## config.mk

```make
export PLATFORM = ihp-sg13g2
export DESIGN_NAME = regfile_sb
export DESIGN_NICKNAME = d
export VERILOG_FILES = /design/src/rtl/regfile_sb.sv
export SDC_FILE = /design/constraint.sdc
export NUM_CORES = 1
export LEC_CHECK = 0
export ABC_AREA = 0
export BUFFER_PORTS_ARGS = -buffer_cell sg13g2_buf_2
export CAP_MARGIN = 10
export CORE_MARGIN = 20
export CORE_UTILIZATION = 23
export DETAILED_ROUTE_END_ITERATION = 6
export PLACE_DENSITY_LB_ADDON = 0.25
export SYNTH_ARGS = -nofsm -noshare
export SYNTH_HDL_FRONTEND = slang
export SYNTH_SLANG_ARGS = --single-unit
```

## constraint.sdc

```tcl
create_clock -name clk_i -period 1.3 [get_ports clk_i]
set_clock_uncertainty 0.15 [all_clocks]
set_input_delay 0.26 -clock clk_i [delete_from_list [all_inputs] [get_ports clk_i]]
set_output_delay 0.26 -clock clk_i [all_outputs]
set_load 0.005 [all_outputs]
```

## src/rtl/regfile_sb.sv

```systemverilog
// rtl/regfile_sb.sv - register file with one-hot write decode, bypassed read ports and busy scoreboard
module regfile_sb #(
   parameter int DATA_W   = 8,
   parameter int ADDR_W   = 3,
   parameter bit ZERO_REG = 1'b0
) (
   input  logic                     clk_i,
   input  logic                     rst_ni,
   input  logic                     wr_en_i,
   input  logic [ADDR_W-1:0]        wr_addr_i,
   input  logic [DATA_W-1:0]        wr_data_i,
   output logic [(1<<ADDR_W)-1:0]   wr_sel_o,
   input  logic [ADDR_W-1:0]        rd0_addr_i,
   input  logic [ADDR_W-1:0]        rd1_addr_i,
   output logic [DATA_W-1:0]        rd0_data_o,
   output logic [DATA_W-1:0]        rd1_data_o,
   output logic                     rd0_busy_o,
   output logic                     rd1_busy_o,
   input  logic                     issue_en_i,
   input  logic [ADDR_W-1:0]        issue_dest_i,
   output logic                     issue_ready_o,
   output logic [(1<<ADDR_W)-1:0]   busy_o
);

   localparam int NUM_REGS = 1 << ADDR_W;

   logic [DATA_W-1:0]   regs_q [NUM_REGS];
   logic [NUM_REGS-1:0] sel;
   logic [NUM_REGS-1:0] sel_q;
   logic [NUM_REGS-1:0] busy_q;
   logic [NUM_REGS-1:0] busy_set;
   logic [NUM_REGS-1:0] busy_next;
   logic                hit0;
   logic                hit1;
   logic                accept;

   function automatic logic is_zero(input logic [ADDR_W-1:0] a);
      return ZERO_REG && (a == '0);
   endfunction

   always_comb begin
      sel = '0;
      if (wr_en_i) sel[wr_addr_i] = 1'b1;
      if (ZERO_REG) sel[0] = 1'b0;
   end

   // Bypass is suppressed while in reset so reads show the stored (cleared) state.
   assign hit0 = rst_ni & wr_en_i & (wr_addr_i == rd0_addr_i) & ~is_zero(rd0_addr_i);
   assign hit1 = rst_ni & wr_en_i & (wr_addr_i == rd1_addr_i) & ~is_zero(rd1_addr_i);

   always_comb begin
      rd0_data_o = regs_q[rd0_addr_i];
      if (is_zero(rd0_addr_i)) rd0_data_o = '0;
      else if (hit0)           rd0_data_o = wr_data_i;
   end

   always_comb begin
      rd1_data_o = regs_q[rd1_addr_i];
      if (is_zero(rd1_addr_i)) rd1_data_o = '0;
      else if (hit1)           rd1_data_o = wr_data_i;
   end

   assign rd0_busy_o = rst_ni & busy_q[rd0_addr_i] & ~hit0;
   assign rd1_busy_o = rst_ni & busy_q[rd1_addr_i] & ~hit1;

   assign issue_ready_o = rst_ni &
                          (~busy_q[issue_dest_i] | (wr_en_i & (wr_addr_i == issue_dest_i)));
   assign accept = issue_en_i & issue_ready_o;

   // A new reservation overrides a same-cycle release of the same register.
   always_comb begin
      busy_set = '0;
      if (accept) busy_set[issue_dest_i] = 1'b1;
      if (ZERO_REG) busy_set[0] = 1'b0;
      busy_next = busy_set | (busy_q & ~sel);
   end

   always_ff @(posedge clk_i) begin
      if (!rst_ni) begin
         for (int k = 0; k < NUM_REGS; k++) regs_q[k] <= '0;
         busy_q <= '0;
         sel_q  <= '0;
      end else begin
         for (int k = 0; k < NUM_REGS; k++) begin
            if (sel[k]) regs_q[k] <= wr_data_i;
         end
         busy_q <= busy_next;
         sel_q  <= sel;
      end
   end

   assign wr_sel_o = sel_q;
   assign busy_o   = busy_q;

endmodule

```

==> impl_metrics.tcl, run 1 <==
set metrics [dict create \
    grt_overflow 0 \
    postRouteAntennaNets 0 \
    drv_fanout 1 \
    synth_warnings 1 \
    viasPerCell 5.85 \
    drv_slew 0 \
    grtUsageTotal 0.0544 \
    taps 0 \
    status "finished, violations left" \
    startpoint_type "flip-flop" \
    combPwrFrac 0.099 \
    vias 3887 \
    hold_viol 0 \
    drt_wl_total_um 22100 \
    fin_ws_ns -0.215 \
    cp_max_fo 3 \
    hold_class "input pin to flip-flop" \
    io_pins 59 \
    cts_tree "built" \
    wl_per_cell_um 33.3 \
    drt-pass1-iter-count 4 \
    dieWidth_um 237 \
    insertion_delay_ns 0.30 \
    stdcell_count 665 \
    max_freq_mhz 660 \
    cts_buffers 17 \
    slew-limit-headroom 0.915 \
    finalCritPeriodShare 1.17 \
    ys_ff_latch 80 \
    place_ws_ns -0.275 \
    hpwl_um 17200 \
    die_area_um2 56200 \
    grt_max_degree 17 \
    remaining_drc_errors 0 \
    path_clk_slew_ns 0.03 \
    switching_power_w 0.00118 \
    start_util 0.235 \
    worstSetupPathType "flip-flop to output pin" \
    drive_gt1_frac 0.317 \
    switching_share 0.173 \
    violations "max-fanout violations, negative setup slack" \
    p_leak_nw 1700 \
    ys_types 29 \
    p_int_w 0.00563 \
    setup_viol 19 \
    cp.required_ns 0.89 \
    rsz0062_at_grt "yes" \
    syn2layout_area_growth_pct 34.4 \
    grt_pass1_vias 4233 \
    final_nets 691 \
    cp.arrival_ns 1.11 \
    cts_buffer_depth 2 \
    ys_seq_area_frac 0.439 \
    maxCapViolCount 0 \
    grt_pass1_wl_um 32900 \
    diodes 0 \
    cts-root-buf "buf_8" \
    synth.cell_area_um2 8930 \
    syn_avg_cell_area_um2 20.2 \
    fin_util 0.316 \
    cts_sinks 80 \
    die_h_um 237 \
    pwr-share-clk 0.396 \
    fin_crit_ns 1.52 \
    place_inst 636 \
    place_congestion 0.476 \
    io_buffers 58 \
    seqPwrFrac 0.505 \
    postSynthCellCount 442 \
    irDropWorstVdd_uv 8450 \
    num_rows 51 \
    antenna_found_initial 0 \
    p_per_area_nw_per_um2 568 \
    tightest_slew_ns 0.213 \
    setup.worst_path.end_class "output pin" \
    core_area_um2 37900 \
    hold_slack_ns 0.0309 \
    htreeDepth 4 \
    drt-initial-drc-count 207 \
]
==> layer usage <==
layer	share of wire	up-vias	wire (µm)	track usage
Metal5	0	-	0	0
Metal4	0.020	0	454	0
Metal3	0.43	70	9490	0.0839
Metal2	0.55	1783	12200	0.140
Metal1	-	2034	-	-
==> state kept, by name, indices dropped and copies added (netlist names) <==
| register | flops |
|---|---|
| wr_sel_o | 8 |
| regs_q | 64 |
| busy_o | 8 |
==> layout by cell type (no fill, tap or decap) <==
cell type and n:
xor2_1 6, a22oi_1 16, o21ai_1 24, buf_1 61
mux4_1 37, inv_2 1, nor2b_1 5, and2_1 45
buf_4 10, nand4_1 3, tiehi 80, nand3_1 18
nor3_2 2, nand2_1 25, nor4_2 3, a21oi_1 10
or2_1 1, inv_1 18, nor2b_2 17, buf_8 30
nor2_1 6, buf_2 66, buf_16 22, nand2_2 8
dfrbpq_1 47, and3_1 1, nor2_2 1, mux2_1 44
a21oi_2 18, xnor2_1 3, nor3_1 2, dfrbpq_2 33
nand3b_1 2
==> kinds of logic (layout without fill, tap and decap cells) <==
kind of cell | after synthesis | count (layout) | synth area share
and+or+nand+nor | 139 | 139 | 0.140
buffers and inverters | 64 | 208 | 0.0846
DFF | 80 | 80 | 0.439
other | 1 | 80 | 0.000813
muxes | 81 | 81 | 0.247
xor gates and xnor gates | 9 | 9 | 0.0146
AOI/OAI and AO/OA | 68 | 68 | 0.0729
==> worst paths after layout <==
kind           startpoint            end  slack [ns]  cells past startpoint
max             busy_o[0]  issue_ready_o       -0.22                      6
min            issue_en_i      busy_o[6]        0.03                      3
max reg2reg     busy_o[0]      busy_o[0]        0.10                      6
min reg2reg  regs_q[0][6]   regs_q[0][6]        0.16                      2
==> cell usage after synthesis (all sizes together) <==
cell type,n,area share
nand3,18,0.018
nand2,33,0.028
nand4,3,0.0037
nor3,4,0.0041
o21ai,24,0.024
a21oi,28,0.029
xor2,6,0.0098
nand3b,2,0.0028
and3,1,0.0014
nor2b,22,0.022
xnor2,3,0.0049
tiehi,1,0.00081
nor2,7,0.0057
dfrbpq,80,0.44
mux2,44,0.089
nor4,3,0.0073
mux4,37,0.16
inv,19,0.012
a22oi,16,0.019
or2,1,0.0010
buf,45,0.073
and2,45,0.046
==> area by class of cell <==
cell class	count	area (µm²)
fill	2483	25900
multi-input combinational	297	4430
clock buffer	17	749
inverter	19	105
sequential	80	3980
tie	80	581
timing repair buffer	172	2140
==> critical path, cell delays in order, from the launching register on <==
cell and delay, ns:
dfrbpq_2 0.20, buf_8 0.08, mux2_1 0.11, mux4_1 0.19
and2_1 0.09, nor2_2 0.05, buf_2 0.08
==> power by group through the flow <==
| stage | Clock, W | Combinational, W | Sequential, W |
|---|---|---|---|
| 2_1_floorplan | 0 | 0.000427 | 0.00345 |
| 3_3_place_gp | 0 | 0.000612 | 0.00346 |
| 3_5_place_dp | 0 | 0.000614 | 0.00346 |
| 4_1_cts | 0.00272 | 0.000671 | 0.00344 |
| 5_1_grt | 0.00283 | 0.000726 | 0.00344 |
| 6_report | 0.00270 | 0.000676 | 0.00344 |
==> metrics by stage <==
step	area, µm²	TNS (ns)	power (W)
2_1_floorplan	9580	-1.10	0.00388
3_3_place_gp	10600	-12.26	0.00407
3_5_place_dp	10600	-13.89	0.00407
4_1_cts	11900	-3.06	0.00683
5_1_grt	12000	-4.37	0.00700
6_report	12000	-2.78	0.00681
==> repair_timing <==
action                     CTS  global route
gates resized for setup    101            11
pin swaps                   19             9
setup buffers                8             4
setup endpoints to repair   19            19
gates cloned                 0             0
hold buffers                 0             0
No activity file was read; power rests on OpenSTA's default activity.
==> run 2, diff against run 1 <==
--- a/config.mk
+++ b/config.mk
@@ -10,2 +10,4 @@
 export CAP_MARGIN = 10
+export CELL_PAD_IN_SITES_DETAIL_PLACEMENT = 1
+export CELL_PAD_IN_SITES_GLOBAL_PLACEMENT = 1
 export CORE_MARGIN = 20
==> constraint.sdc (replaced) <==
create_clock -name clk_i -period 1.3 [get_ports clk_i]
set_clock_uncertainty 0.15 [all_clocks]
set_input_delay 0.065 -clock clk_i [delete_from_list [all_inputs] [get_ports clk_i]]
set_output_delay 0.065 -clock clk_i [all_outputs]
set_load 0.005 [all_outputs]
==> impl_metrics.tcl, run 2 (synthesis gave the netlist of run 1 again) <==
set metrics [dict create \
    taps 0 \
    start_util 0.235 \
    setup_viol 0 \
    cts_buffers 17 \
    wl_metal3_um 10100 \
    hold_viol 0 \
    die_h_um 237 \
    slew-limit-headroom 0.902 \
    cts_sinks 80 \
    remaining_drc_errors 0 \
    largest_reg_flops 64 \
    fin_util 0.301 \
    crit_path_end "rd0_busy_o" \
    startpoint_type "flip-flop" \
    cts_tree "built" \
    dieWidth_um 237 \
    vias 3935 \
    io_pins 59 \
    grt_max_degree 17 \
    drive_gt1_frac 0.278 \
    p_leak_nw 1680 \
    nFillCells 2671 \
    max_freq_mhz 781 \
    path_clk_slew_ns 0.03 \
    irDropWorstVdd_uv 12700 \
    syn2layout_area_growth_pct 28.0 \
    hold_class "input pin to flip-flop" \
    tightest_slew_ns 0.245 \
    place_inst 603 \
    insertion_delay_ns 0.30 \
    drv_slew 0 \
    grtUsageTotal 0.0561 \
    violations "max-fanout violations" \
    final_cell_mix "80 x tiehi, 73 x buf_2, 55 x buf_1" \
    die_area_um2 56200 \
    grt_overflow 0 \
    core_area_um2 37900 \
    wl_metal2_um 12400 \
    rr_endpoint "busy_o[5]" \
    drt-pass1-iter-count 4 \
    cts_buffer_depth 2 \
    drt_wl_total_um 23100 \
    hold_slack_ns 0.0232 \
    p_per_area_nw_per_um2 589 \
    grt_pass1_vias 4315 \
    layout.cells.most_common "tiehi" \
    grt_pass1_wl_um 34100 \
    num_rows 51 \
    startpoint "busy_o[2]" \
    setup.worst_path.end_class "output pin" \
    rsz0062_at_grt "yes" \
    hpwl_um 17500 \
    place_congestion 0.470 \
    cp_max_fo 5 \
    maxCapViolCount 0 \
    cp.arrival_ns 1.06 \
    fin_tns_setup_ns 0 \
    reg2regPathDepth 5 \
    drt-initial-drc-count 197 \
    worstSetupPathType "flip-flop to output pin" \
    htreeDepth 4 \
    regMostFlops "regs_q" \
    io_buffers 58 \
    cp.required_ns 1.09 \
    stdcell_count 652 \
    antenna_found_initial 0 \
    final_nets 678 \
    fin_crit_ns 1.28 \
    viasPerCell 6.04 \
    postRouteAntennaNets 0 \
    routed.top_layer "Metal4" \
    diodes 0 \
    finalCritPeriodShare 0.984 \
    drv_fanout 1 \
    rrSetupSlack_ns 0.12 \
    r2r_start "busy_o[4]" \
    wl_per_cell_um 35.5 \
    cts-root-buf "buf_8" \
    status "finished, violations left" \
    dr_wl_metal4_um 696 \
]
## run 2: worst min-delay path by stage
stage                  from            to  slack (ns)  depth (start not counted)
4_1_cts              rst_ni     busy_o[7]       0.002                          5
2_1_floorplan    issue_en_i     busy_o[4]        0.03                          2
3_3_place_gp   wr_data_i[2]  regs_q[7][2]        0.13                          3
3_5_place_dp   wr_data_i[2]  regs_q[7][2]        0.13                          3
6_report             rst_ni     busy_o[7]        0.02                          5
5_1_grt              rst_ni     busy_o[7]        0.02                          5
## run 2: report_power, final
| group | total (W) | internal [W] | switching [W] |
|---|---|---|---|
| Sequential | 0.00344 | 0.00341 | 0.0000298 |
| Combinational | 0.000611 | 0.000321 | 0.000290 |
| Clock | 0.00267 | 0.00184 | 0.000831 |
| Total | 0.00672 | 0.00557 | 0.00115 |
## run 2: routing by layer
layer   global-route usage  up-vias
Metal5                   0        -
Metal2               0.141     1842
Metal1                   -     2010
Metal4           0.0000781        0
Metal3              0.0884       83
## run 2: cell type report
class,count,area [µm²],share of cell area
Clock buffer,17,749,0.0656
Multi-Input combinational cell,297,4410,0.386
Sequential cell,80,3980,0.349
Tie cell,80,581,0.0508
Inverter,19,105,0.00921
Timing Repair Buffer,159,1600,0.140
## run 2: metrics by stage
stage	cell area, µm²	total power (W)	setup WS [ns]
2_1_floorplan	9500	0.00386	0.261
6_report	11400	0.00672	0.0202
4_1_cts	11300	0.00678	-0.0334
5_1_grt	11400	0.00693	-0.0827
3_3_place_gp	10000	0.00401	0.0369
3_5_place_dp	10000	0.00402	0.0268
## run 2: what timing repair did
item,in CTS,in global routing
hold buffers,19,0
endpoints found under the setup margin,17,30
pin swaps,10,13
endpoints found under the hold margin,37,0
resized for setup,53,20
setup buffers,11,4
## run 2: critical path: stages (launching register included)
cell and delay, ns:
dfrbpq_2 0.22, mux4_1 0.17, nor2b_2 0.11, a21oi_2 0.05
nor3_2 0.12, buf_2 0.11
==> run 3, diff against run 2 <==
Settings changed: CELL_PAD_IN_SITES_DETAIL_PLACEMENT 1 to unset, CELL_PAD_IN_SITES_GLOBAL_PLACEMENT 1 to unset.
==> impl_metrics.tcl, run 3 (synthesis gave the netlist of run 1 again) <==
set metrics [dict create \
    rsz0062_at_grt "yes" \
    seqCellArea_um2 3980 \
    path_common_cell "buf_2" \
    crit_slowest_cell "dfrbpq_1" \
    cts_sinks 80 \
    place_congestion 0.476 \
    cts_buffer_depth 2 \
    fin_util 0.305 \
    io_pins 59 \
    vias 3816 \
    cts_buffers 17 \
    setup_viol 2 \
    final_cell_mix "80 x tiehi, 75 x buf_2, 55 x buf_1" \
    wl_per_cell_um 32.9 \
    cp.required_ns 1.09 \
    largest_reg_flops 64 \
    diodes 0 \
    grtUsageTotal 0.0530 \
    multi_input_area_um2 4410 \
    layout.cells.most_common "tiehi" \
    nFillCells 2522 \
    htreeDepth 4 \
    tightest_slew_ns 0.232 \
    hpwl_um 16900 \
    drt-pass1-iter-count 4 \
    fin_crit_ns 1.31 \
    drv_fanout 1 \
    p_per_area_nw_per_um2 580 \
    io_buffers 58 \
    cp.arrival_ns 1.09 \
    path_cells "buf_2 -> mux4_1 -> nor2b_2 -> a21oi_2 -> nor3_2 -> buf_2" \
    violations "max-fanout violations, negative setup slack" \
    finalCritPeriodShare 1.01 \
    syn2layout_area_growth_pct 29.7 \
    taps 0 \
    cts_tree "built" \
    slew-limit-headroom 0.908 \
    worstSetupPathType "flip-flop to output pin" \
    power_w 0.00671 \
    max_freq_mhz 764 \
    grt_max_degree 17 \
    insertion_delay_ns 0.30 \
    final_nets 687 \
    fin_ws_ns -0.00906 \
    maxCapViolCount 0 \
    hold_viol 0 \
    irDropWorstVdd_uv 17400 \
    regMostFlops "regs_q" \
    setup.worst_path.end_class "output pin" \
    hold_slack_ns 0.0124 \
    crit_path_max_incr_delay_ns 0.18 \
    die_area_um2 56200 \
    cp_max_fo 4 \
    antenna_found_initial 0 \
    grt_overflow 0 \
    postRouteAntennaNets 0 \
    status "finished, violations left" \
    viasPerCell 5.77 \
    path_clk_slew_ns 0.03 \
    num_rows 51 \
    drive_gt1_frac 0.278 \
    cts-root-buf "buf_8" \
    die_h_um 237 \
    place_ws_ns 0.0127 \
    startpoint_type "flip-flop" \
    drt_wl_total_um 21800 \
    grt_pass1_wl_um 32300 \
    start_util 0.235 \
    core_area_um2 37900 \
    dieWidth_um 237 \
    grt_pass1_vias 4170 \
    remaining_drc_errors 0 \
    p_leak_nw 1710 \
    hold_class "input pin to flip-flop" \
    drt-initial-drc-count 291 \
    drv_slew 0 \
]
==> run 3: changes by cell type in the layout (fill, tap and decap cells not counted), sizes merged <==
cell         before  now
dlygate4sd3      18   21
buf             157  163
==> run 3: layer usage <==
| metal | wire [µm] | GRT usage |
|---|---|---|
| Metal3 | 9340 | 0.0824 |
| Metal2 | 12100 | 0.135 |
| Metal4 | 283 | 0 |
| Metal5 | 0 | 0 |
==> run 3: worst max-delay path: cells and delay by family (launching register included) <==
family	cells	cell delay, ns
AOI/OAI and AO/OA	1	0.04
buffers and inverters	2	0.20
DFF	1	0.18
muxes	1	0.16
and+or+nand+nor	2	0.22
==> run 3: cell type report <==
cell class / instances / share of cell area
multi-input combinational: 297 / 0.381
sequential: 80 / 0.343
timing repair buffer: 168 / 0.152
clock buffer: 17 / 0.0647
tie: 80 / 0.0501
inverter: 19 / 0.00909
==> run 3: metrics by stage <==
| step | setup TNS [ns] | area (µm²) | std cells |
|---|---|---|---|
| 2_1_floorplan | 0 | 9500 | 521 |
| 3_3_place_gp | 0 | 10100 | 606 |
| 3_5_place_dp | 0 | 10100 | 606 |
| 4_1_cts | -0.238 | 11500 | 657 |
| 5_1_grt | -1.05 | 11600 | 661 |
| 6_report | -0.0105 | 11600 | 661 |
==> run 3: repair_timing <==
action | 4_1_cts | 5_1_grt
hold endpoints to repair | 41 | 0
gates resized for setup | 57 | 22
hold buffers | 22 | 0
endpoints found under the setup margin | 15 | 29
setup buffers | 12 | 5
pin swaps | 10 | 15
==> run 3: final timing paths <==
path / cells after the start / slack (ns) / startpoint / endpoint
max: 6 / -0.009 / busy_o[3] / rd0_busy_o
min: 3 / 0.01 / rst_ni / regs_q[1][7]
max reg2reg: 5 / 0.16 / busy_o[7] / busy_o[1]
min reg2reg: 2 / 0.16 / regs_q[0][1] / regs_q[0][1]
==> run 3: where the power goes <==
group / internal (W) / switching [W]
combinational: 0.000333 / 0.000289
sequential: 0.00341 / 0.0000254
clock: 0.00184 / 0.000815
total: 0.00558 / 0.00113
